==> config.mk <==
export PLATFORM = asap7
export DESIGN_NAME = axi4_stream_sync_fifo
export DESIGN_NICKNAME = d
export VERILOG_FILES = /design/src/rtl/axi4_stream_sync_fifo.sv
export SDC_FILE = /design/constraint.sdc
export NUM_CORES = 1
export LEC_CHECK = 0
export BUFFER_PORTS_ARGS = -buffer_cell BUFx2_ASAP7_75t_R
export CAP_MARGIN = 20
export CORE_MARGIN = 1
export CORE_UTILIZATION = 45
export CORNER = TC
export DETAILED_ROUTE_END_ITERATION = 6
export GPL_TIMING_DRIVEN = 0
export PLACE_DENSITY = 0.64
export REMOVE_ABC_BUFFERS = 1
export SYNTH_ARGS = -nofsm -noshare
export SYNTH_HDL_FRONTEND = slang
export SYNTH_SLANG_ARGS = --single-unit
==> constraint.sdc <==
# times in ps, capacitances in fF
create_clock -name clk_i -period 505 [get_ports clk_i]
set_clock_uncertainty 10 [all_clocks]
set_input_delay 101 -clock clk_i [delete_from_list [all_inputs] [get_ports clk_i]]
set_output_delay 101 -clock clk_i [all_outputs]
set_load 2 [all_outputs]
==> src/rtl/axi4_stream_sync_fifo.sv <==
// Single-clock AXI4-Stream FIFO with tlast sideband, fill-level/almost-full status
// and an optional store-and-forward mode that holds beats until a whole packet is stored.
module axi4_stream_sync_fifo #(
    parameter int DATA_SIZE          = 8,
    parameter int DEPTH              = 16,
    parameter int PACKET_MODE        = 0,
    parameter int ALMOST_FULL_THRESH = DEPTH - 2
) (
    input  logic                       clk_i,
    input  logic                       rst_ni,
    input  logic [DATA_SIZE-1:0]       data_in_tdata,
    input  logic                       data_in_tlast,
    input  logic                       data_in_tvalid,
    output logic                       data_in_tready,
    output logic [DATA_SIZE-1:0]       data_out_tdata,
    output logic                       data_out_tlast,
    output logic                       data_out_tvalid,
    input  logic                       data_out_tready,
    output logic [$clog2(DEPTH):0]     fill_level_o,
    output logic                       almost_full_o
);

    localparam int PTR_W = $clog2(DEPTH);
    localparam int CNT_W = PTR_W + 1;
    localparam logic [CNT_W-1:0] FULL_CNT = CNT_W'(DEPTH);
    localparam logic [CNT_W-1:0] AF_CNT   = CNT_W'(ALMOST_FULL_THRESH);
    localparam logic [CNT_W-1:0] ONE      = CNT_W'(1);

    logic [DATA_SIZE:0]  mem [DEPTH];
    logic [PTR_W-1:0]    wr_ptr;
    logic [PTR_W-1:0]    rd_ptr;
    logic [CNT_W-1:0]    count;
    logic [CNT_W-1:0]    pkt_count;
    logic                wr_en;
    logic                rd_en;
    logic                pkt_in;
    logic                pkt_out;

    assign data_in_tready = (count != FULL_CNT);

    // In packet mode a complete packet must be stored before release; a full FIFO
    // releases regardless so that packets longer than DEPTH cannot deadlock.
    assign data_out_tvalid = (count != '0) &
                             ((PACKET_MODE == 0) | (pkt_count != '0) | (count == FULL_CNT));

    assign wr_en   = data_in_tvalid & data_in_tready;
    assign rd_en   = data_out_tvalid & data_out_tready;
    assign pkt_in  = wr_en & data_in_tlast;
    assign pkt_out = rd_en & data_out_tlast;

    assign {data_out_tlast, data_out_tdata} = mem[rd_ptr];
    assign fill_level_o  = count;
    assign almost_full_o = (count >= AF_CNT);

    // Storage carries data only, so it is left out of reset.
    always_ff @(posedge clk_i) begin
        if (wr_en) begin
            mem[wr_ptr] <= {data_in_tlast, data_in_tdata};
        end
    end

    always_ff @(posedge clk_i) begin
        if (!rst_ni) begin
            wr_ptr    <= '0;
            rd_ptr    <= '0;
            count     <= '0;
            pkt_count <= '0;
        end else begin
            if (wr_en) begin
                wr_ptr <= wr_ptr + 1'b1;
            end
            if (rd_en) begin
                rd_ptr <= rd_ptr + 1'b1;
            end
            case ({wr_en, rd_en})
                2'b10:   count <= count + ONE;
                2'b01:   count <= count - ONE;
                default: count <= count;
            endcase
            case ({pkt_in, pkt_out})
                2'b10:   pkt_count <= pkt_count + ONE;
                2'b01:   pkt_count <= pkt_count - ONE;
                default: pkt_count <= pkt_count;
            endcase
        end
    end

endmodule

==> results.sh, run 1 <==
export IMPL_outcome="complete, no violations"
export IMPL_fin_util=0.486
export IMPL_layout_setup_ws_ps=12.6
export IMPL_start_kind="register"
export IMPL_place_ws_ps=-27.7
export IMPL_portBuffers=29
export IMPL_synthCells=888
export IMPL_std_cell_rows=58
export IMPL_synth_seq_cells=161
export IMPL_async_flop_share=0
export IMPL_static_leakage_power_nw=109
export IMPL_detail_route_vias_per_cell=7.27
export IMPL_dieArea_sq_um=320
export IMPL_p_seq_frac=0.384
export IMPL_sw_frac_of_total=0.299
export IMPL_synth_comb_area_leader="compound AO/OA/AOI/OAI gates"
export IMPL_fmax_mhz=2030
export IMPL_path_max_fanout=37
export IMPL_power_density_nw_per_um2=12100
export IMPL_maxSlewHeadroom=0.448
export IMPL_wl_per_cell_um=2.13
export IMPL_min_path_cells=2
export IMPL_r2r_start="fill_level_o[4]$_SDFFE_PN0P_"
export IMPL_endpoint_kind="output pin"
export IMPL_r2r_cells=11
export IMPL_most_common_layout_cells="DFFHQNx1, NAND2x1, NOR2x1"
export IMPL_cts_hold_buf=0
export IMPL_netlist_area_sq_um=114
export IMPL_placed_cell_area_sq_um=113
export IMPL_hpwlAfterDp_um=1270
export IMPL_combPwrFrac=0.346
export IMPL_synth_top_cell_area_share=0.413
export IMPL_layout_nets=887
export IMPL_core_area_sq_um=248
export IMPL_worstPathRequired_ps=394
export IMPL_r2r_setup_slack_ps=59
export IMPL_synth_fa_ha_area_frac=0.00359
export IMPL_root_buffer="BUFx4"
export IMPL_post_route_min_period_ps=492
export IMPL_cts_tree="built"
export IMPL_ys_flop_type="DFFHQNx1"
export IMPL_num_antenna_cells=0
export IMPL_synthTopCellsByArea="DFFHQNx1, NAND2x1, OA211x2"
export IMPL_seq_area_frac_synth=0.413
export IMPL_via_count=7273
export IMPL_worstSetupPathType="reg -> out"
export IMPL_initial_utilization=0.459
export IMPL_worstMarginPinSlew_ps=177
export IMPL_grt_pass1_vias=6351
export IMPL_finalHoldViolations=0
export IMPL_rsz0062_at_grt="false"
export IMPL_drv_cap=0
export IMPL_finalCritPeriodShare=0.975
export IMPL_die_w_um=17.9
export IMPL_numCtsBuffers=17
export IMPL_grt_start_max_net_pins=44
export IMPL_vdd_drop_max_uv=4290
export IMPL_fp_dieH_um=17.9
export IMPL_drt_iter0_markers=106
export IMPL_grt_usage=0.0814
export IMPL_final_common_cell="DFFHQNx1"
export IMPL_areaGrowthSynthToFinish_pct=5.92
export IMPL_hp_start="rst_ni"
export IMPL_r2r_end="fill_level_o[3]$_SDFFE_PN0P_"
export IMPL_grt_pass1_wl_um=3280
export IMPL_clkPwrFrac=0.270
export IMPL_ant_nets=0
export IMPL_synth_compound_area_frac=0.241
export IMPL_insertion_delay_ps=86
export IMPL_timing_final_max_slew_violations=0
export IMPL_synth_cell_types=34
export IMPL_gp_congestion=0.529
export IMPL_cts_buffer_depth=2
export IMPL_p_sw_mw=0.435
export IMPL_clock_sinks=161
export IMPL_design_area_sq_um=120
export IMPL_synthXorXnorAreaFrac=0.00564
export IMPL_crit_arrival_ps=381
export IMPL_final_layout_size_suffix_gt1_frac=0.314
export IMPL_p_int_mw=1.02
export IMPL_clk_pin_slew_ps=17
export IMPL_fill_cells=1273
export IMPL_setup_violations=0
export IMPL_num_io_pins=30
export IMPL_cts_htree_levels=4
export IMPL_totalWireLength_um=2130
export IMPL_first_pass_iters=3
export IMPL_yosys_area_top_type="DFFHQNx1"
export IMPL_yosys_warnings=1
export IMPL_postSynthAreaPerCell_sq_um=0.128
export IMPL_grt_ovfl_total=0
export IMPL_drc=0
export IMPL_hp_class="in -> reg"
export IMPL_synth_simple_gate_area_frac=0.237
[synth_stat cells (9+ instances only)]
master / number
AND3x1: 18
OR3x1: 24
OAI21x1: 9
NAND2x1: 129
OA211x2: 66
AO21x1: 84
BUFx3: 20
NOR2x1: 87
INVx1: 80
BUFx2: 40
DFFHQNx1: 161
OR2x2: 12
OA21x2: 65
AO21x2: 36
[worst max path at each step]
| stage | start | to | slack, ps | depth (start not counted) |
|---|---|---|---|---|
| after floorplan | register | data_out_tdata[1] | -248 | 5 |
| after global placement | register | data_out_tdata[4] | -442 | 6 |
| after detailed placement | register | data_out_tdata[4] | -28 | 9 |
| after CTS | register | data_out_tdata[1] | 2 | 7 |
| after global routing | register | data_out_tdata[1] | 2 | 7 |
| final | register | data_out_tdata[1] | 13 | 7 |
[state kept, by name (all words and copies together), names as in the netlist, named ones only]
| name | cells |
|---|---|
| mem | 144 |
| wr_ptr | 4 |
| fill_level_o | 5 |
| rd_ptr | 4 |
[cells by family (layout without fill, tap and decap cells)]
logic type               count (synthesis)  count (layout)
flip-flops                             161             161
XOR/XNOR                                 4               4
adder cells (fa/ha/maj)                  2               2
AO/OA/AOI/OAI                          265             265
buffers and inverters                  157             154
AND/OR/NAND/NOR                        299             299
[worst max-delay path, cell delays in order, from the launching register on]
cell and delay (ps):
DFFHQNx3 80, BUFx12f 31, BUFx16f 27, OA211x2 51, OR3x1 29, AND3x1 17, AO21x1 22, BUFx2 22
[per-stage QoR]
stage	hold slack [ps]	std cells	power, mW	TNS (ps)
CTS	37.7	1002	1.46	0
global placement	55.4	958	1.06	-3947
detailed placement	55.2	963	1.06	-191
finish	39.8	1001	1.46	0
floorplan	54.3	813	0.975	-2226
global route	36.4	1001	1.50	0
[metal layers]
| layer | routed length (um) | global-route usage | up-vias | share of wire |
|---|---|---|---|---|
| M7 | 0 | 0 | - | 0 |
| M6 | 0 | 0 | 0 | 0 |
| M5 | 27 | 0.0174 | 0 | 0.013 |
| M4 | 155 | 0.0195 | 30 | 0.073 |
| M3 | 964 | 0.149 | 285 | 0.45 |
| M2 | 985 | 0.213 | 4049 | 0.46 |
| M1 | - | - | 2909 | - |
[repair_timing]
action,in CTS,in global routing
setup buffers,6,0
gates resized for setup,10,6
cloned,1,0
pin swaps,0,1
setup endpoints to repair,9,9
[power groups by stage]
stage          clock network [mW]  registers (mW)  logic [mW]
2_1_floorplan                   0           0.597       0.378
3_3_place_gp                    0           0.610       0.450
3_5_place_dp                    0           0.586       0.476
4_1_cts                     0.398           0.560       0.504
5_1_grt                     0.408           0.564       0.528
6_report                    0.394           0.560       0.504
[area by class of cell]
class / instances / area, sq um / area share
Clock buffer: 26 / 5.70 / 0.0473
Clock inverter: 6 / 0.773 / 0.00641
Multi-Input combinational cell: 570 / 55.4 / 0.460
Sequential cell: 161 / 47.0 / 0.390
Inverter: 82 / 3.76 / 0.0312
Tap cell: 116 / 3.38 / 0.0281
Timing Repair Buffer: 40 / 4.48 / 0.0371
Note: power is estimated with default switching activity, not from simulation.
==> run 2, diff against run 1 <==
- CORE_UTILIZATION: 45 -> 56
- PLACE_DENSITY: 0.64 -> 0.76
==> results.sh, run 2 (synthesis gave the netlist of run 1 again) <==
export IMPL_p_sw_mw=0.437
export IMPL_numCtsBuffers=17
export IMPL_num_antenna_cells=0
export IMPL_root_buffer="BUFx4"
export IMPL_clock_sinks=161
export IMPL_hp_class="in -> reg"
export IMPL_final_layout_size_suffix_gt1_frac=0.319
export IMPL_grt_start_max_net_pins=40
export IMPL_clkPwrFrac=0.263
export IMPL_insertion_delay_ps=86
export IMPL_wl_m4_um=199
export IMPL_place_inst=950
export IMPL_combPwrFrac=0.357
export IMPL_regMostFlops="mem"
export IMPL_worstPathRequired_ps=394
export IMPL_m3_length_um=1040
export IMPL_path_cells="BUFx16f -> INVx5 -> OA211x2 -> OA21x2 -> AO21x1 -> AO21x1 -> BUFx2"
export IMPL_drt_m2_wl_um=828
export IMPL_fin_util=0.608
export IMPL_ant_nets=0
export IMPL_areaGrowthSynthToFinish_pct=6.52
export IMPL_static_leakage_power_nw=111
export IMPL_post_route_min_period_ps=490
export IMPL_fp_dieH_um=16.3
export IMPL_std_cell_rows=52
export IMPL_detail_route_vias_per_cell=7.33
export IMPL_rsz0062_at_grt="false"
export IMPL_final_cells=997
export IMPL_holdWs_ps=41.2
export IMPL_crit_family="compound AO/OA/AOI/OAI gates"
export IMPL_layout_nets=895
export IMPL_portBuffers=29
export IMPL_crit_arrival_ps=379
export IMPL_cts_buffer_depth=2
export IMPL_drv_cap=0
export IMPL_cts_htree_levels=4
export IMPL_grt_pass1_wl_um=3290
export IMPL_initial_utilization=0.570
export IMPL_endpoint_kind="output pin"
export IMPL_worstMarginPinSlew_ps=195
export IMPL_die_w_um=16.3
export IMPL_drt_iter0_markers=183
export IMPL_p_seq_frac=0.380
export IMPL_start_kind="register"
export IMPL_power_density_nw_per_um2=12200
export IMPL_worstSetupPathType="reg -> out"
export IMPL_hpwlAfterDp_um=1180
export IMPL_maxSlewHeadroom=0.391
export IMPL_finalCritPeriodShare=0.970
export IMPL_via_count=7307
export IMPL_final_common_cell="DFFHQNx1"
export IMPL_path_max_fanout=39
export IMPL_largest_reg_flops=144
export IMPL_clk_pin_slew_ps=17
export IMPL_grt_usage=0.0977
export IMPL_fmax_mhz=2040
export IMPL_path_common_cell="AO21x1"
export IMPL_wl_per_cell_um=2.10
export IMPL_dieArea_sq_um=264
export IMPL_finalHoldViolations=0
export IMPL_cts_tree="built"
export IMPL_vdd_drop_max_uv=4320
export IMPL_gp_congestion=0.537
export IMPL_critPathMaxStageDelay_ps=66
export IMPL_p_int_mw=1.04
export IMPL_critPathBufInv=3
export IMPL_setup_violations=0
export IMPL_grt_ovfl_total=0
export IMPL_timing_final_max_slew_violations=0
export IMPL_most_common_layout_cells="DFFHQNx1, NAND2x1, NOR2x1"
export IMPL_totalWireLength_um=2100
export IMPL_slowest_stage="DFFHQNx2"
export IMPL_sw_frac_of_total=0.296
export IMPL_num_io_pins=30
export IMPL_drc=0
export IMPL_first_pass_iters=5
export IMPL_outcome="complete, no violations"
export IMPL_core_area_sq_um=199
export IMPL_grt_pass1_vias=6580
run 2: path summary, 6_finish.rpt:
kind | startpoint | endpoint | slack [ps] | depth (start not counted)
max | register | data_out_tdata[0] | 15 | 7
min | rst_ni | register | 41 | 2
max reg2reg | fill_level_o[4]$_SDFFE_PN0P_ | fill_level_o[3]$_SDFFE_PN0P_ | 60 | 11
min reg2reg | mem[7][2]$_DFFE_PP_ | mem[7][2]$_DFFE_PP_ | 56 | 2
run 2: power groups by stage:
stage	combinational, mW	clock [mW]	sequential [mW]
finish	0.526	0.388	0.560
global route	0.550	0.401	0.564
CTS	0.512	0.390	0.561
detailed placement	0.483	0	0.576
global placement	0.443	0	0.609
floorplan	0.378	0	0.597
run 2: per-layer routing:
| layer | GRT usage | part of all wire | vias to the layer above |
|---|---|---|---|
| M7 | 0 | 0 | - |
| M6 | 0 | 0 | 0 |
| M5 | 0.0181 | 0.014 | 0 |
| M4 | 0.0275 | 0.095 | 34 |
| M3 | 0.198 | 0.50 | 374 |
| M2 | 0.231 | 0.39 | 3974 |
| M1 | - | - | 2925 |
run 2: stage by stage:
step / area (sq um) / setup TNS (ps) / setup slack (ps) / power [mW]
4_1_cts: 120 / 0 / 1.83 / 1.46
5_1_grt: 121 / 0 / 4.38 / 1.52
2_1_floorplan: 106 / -2226 / -248 / 0.975
3_3_place_gp: 111 / -3758 / -421 / 1.05
3_5_place_dp: 113 / -460 / -56.1 / 1.06
6_report: 121 / 0 / 15.3 / 1.47
run 2: worst reg2reg max path, stage delays in order (launching register included):
cell and delay, ps:
DFFHQNx1 90, AND5x1 64, INVx1 20, AND3x1 31
FAx1 32, INVx1 22, FAx1 46, NAND2x1 18
OA221x2 35, AO31x2 21, XNOR2x2 27, AND2x2 19
run 2: layout make-up:
| cell class | count | area [sq um] |
|---|---|---|
| clock buffers | 25 | 5.54 |
| clock inverters | 7 | 0.627 |
| fillers | 1013 | 78.2 |
| inverters | 82 | 3.72 |
| multi-input cells | 570 | 55.4 |
| flip-flops and latches | 161 | 47.0 |
| well taps | 104 | 3.03 |
| repair buffers | 48 | 5.88 |
run 2: repair_timing:
| action | 4_1_cts | 5_1_grt |
|---|---|---|
| setup buffers | 4 | 6 |
| cloned | 4 | 1 |
| endpoints found under the setup margin | 9 | 9 |
| gates resized for setup | 5 | 5 |
| hold buffers | 0 | 0 |
==> run 3, diff against run 2 <==
- REMOVE_ABC_BUFFERS: 1 -> unset
==> results.sh, run 3 (synthesis gave the netlist of run 1 again) <==
export IMPL_design_area_sq_um=125
export IMPL_wl_m4_um=254
export IMPL_wl_per_cell_um=2.24
export IMPL_hp_class="in -> reg"
export IMPL_place_inst=1021
export IMPL_critPathBufInv=3
export IMPL_worstPathRequired_ps=394
export IMPL_final_layout_size_suffix_gt1_frac=0.356
export IMPL_power_density_nw_per_um2=11600
export IMPL_detail_route_vias_per_cell=7.40
export IMPL_finalCritPeriodShare=0.969
export IMPL_initial_utilization=0.570
export IMPL_regMostFlops="mem"
export IMPL_cts_htree_levels=4
export IMPL_most_common_layout_cells="DFFHQNx1, NAND2x1, NOR2x1"
export IMPL_min_path_cells=2
export IMPL_m3_length_um=1130
export IMPL_static_leakage_power_nw=119
export IMPL_std_cell_rows=52
export IMPL_path_max_fanout=10
export IMPL_timing_final_max_slew_violations=0
export IMPL_cts_tree="built"
export IMPL_post_route_min_period_ps=490
export IMPL_num_io_pins=30
export IMPL_numCtsBuffers=17
export IMPL_root_buffer="BUFx4"
export IMPL_via_count=7804
export IMPL_hpwlAfterDp_um=1630
export IMPL_drv_cap=0
export IMPL_drt_m2_wl_um=943
export IMPL_r2r_cells=12
export IMPL_topRoutingLayerUsed="M6"
export IMPL_rsz0062_at_grt="false"
export IMPL_clk_pin_slew_ps=17
export IMPL_fill_cells=1125
export IMPL_clock_sinks=161
export IMPL_drt_iter0_markers=193
export IMPL_core_area_sq_um=199
export IMPL_power_total_mw=1.45
export IMPL_setup_violations=0
export IMPL_insertion_delay_ps=84
export IMPL_finalSetupTns_ps=0
export IMPL_slowest_stage="DFFHQNx1"
export IMPL_areaGrowthSynthToFinish_pct=9.79
export IMPL_grt_pass1_wl_um=3590
export IMPL_final_common_cell="DFFHQNx1"
export IMPL_placed_cell_area_sq_um=119
export IMPL_path_common_cell="BUFx3"
export IMPL_die_w_um=16.3
export IMPL_grt_ovfl_total=0
export IMPL_crit_family="buffers and inverters"
export IMPL_layout_nets=953
export IMPL_gp_congestion=0.574
export IMPL_r2r_setup_slack_ps=82
export IMPL_grt_pass1_vias=6715
export IMPL_holdWs_ps=28.5
export IMPL_drc=0
export IMPL_cts_buffer_depth=2
export IMPL_vdd_drop_max_uv=3800
export IMPL_portBuffers=29
export IMPL_syn_nets=903
export IMPL_final_cells=1055
export IMPL_totalWireLength_um=2370
export IMPL_finalHoldViolations=0
export IMPL_outcome="complete, no violations"
export IMPL_endpoint_kind="output pin"
export IMPL_largest_reg_flops=144
export IMPL_grt_usage=0.110
export IMPL_fmax_mhz=2040
export IMPL_first_pass_iters=3
export IMPL_num_antenna_cells=0
export IMPL_maxSlewHeadroom=0.709
export IMPL_critPathMaxStageDelay_ps=62
export IMPL_crit_cells=8
export IMPL_dieArea_sq_um=264
export IMPL_ant_nets=0
export IMPL_grt_start_max_net_pins=17
export IMPL_start_kind="register"
export IMPL_worstMarginPinSlew_ps=93.3
export IMPL_worstSetupPathType="reg -> out"
export IMPL_crit_arrival_ps=379
export IMPL_path_cells="BUFx3 -> BUFx3 -> NAND2x1 -> OA211x2 -> OR3x1 -> AND3x1 -> AO21x1 -> BUFx2"
export IMPL_fp_dieH_um=16.3
-- run 3: timing repair --
item,CTS,global route
pin swaps,0,0
hold buffers,0,0
setup buffers,0,2
setup endpoints to repair,8,8
gates resized for setup,4,2
gates cloned,0,0
-- run 3: final timing paths --
kind / startpoint / endpoint
setup / recovery: register / data_out_tdata[4]
hold / removal: rst_ni / wr_ptr[3]$_SDFFE_PN0P_
setup reg to reg: fill_level_o[4]$_SDFFE_PN0P_ / fill_level_o[3]$_SDFFE_PN0P_
hold reg to reg: mem[13][4]$_DFFE_PP_ / mem[13][4]$_DFFE_PP_
-- run 3: cell type report --
cell class | instances | area [sq um] | share of cell area
clock buffer | 28 | 5.38 | 0.0431
tap | 104 | 3.03 | 0.0243
clock inverter | 4 | 0.350 | 0.00280
multi-input combinational | 570 | 55.4 | 0.443
sequential | 161 | 46.9 | 0.376
inverter | 82 | 3.66 | 0.0293
timing repair buffer | 31 | 2.29 | 0.0183
buffer | 75 | 7.86 | 0.0629
-- run 3: per-stage QoR --
step           utilization  worst slack, ps
4_1_cts              0.625             2.76
3_3_place_gp         0.596             60.3
6_report             0.626             15.5
2_1_floorplan            -             94.0
5_1_grt              0.626             3.25
3_5_place_dp         0.596             56.5
-- run 3: metal layers --
metal  track usage  up-vias
M4          0.0269       39
M6               0        0
M3           0.211      435
M2           0.278     4287
M7               0        -
M1               -     3041
M5          0.0215        2
-- run 3: worst reg2reg max path: stages (launching register included) --
cell and delay, ps:
DFFHQNx1 50, BUFx3 29, AND5x1 52, INVx1 20, AND3x1 31, FAx1 33, INVx1 22, FAx1 47
NAND2x1 19, OA221x2 35, AO31x2 21, XNOR2x2 27, AND2x2 19
-- run 3: power breakdown --
part	internal, mW	switching [mW]
Combinational	0.283	0.242
Sequential	0.499	0.0561
Clock	0.221	0.145
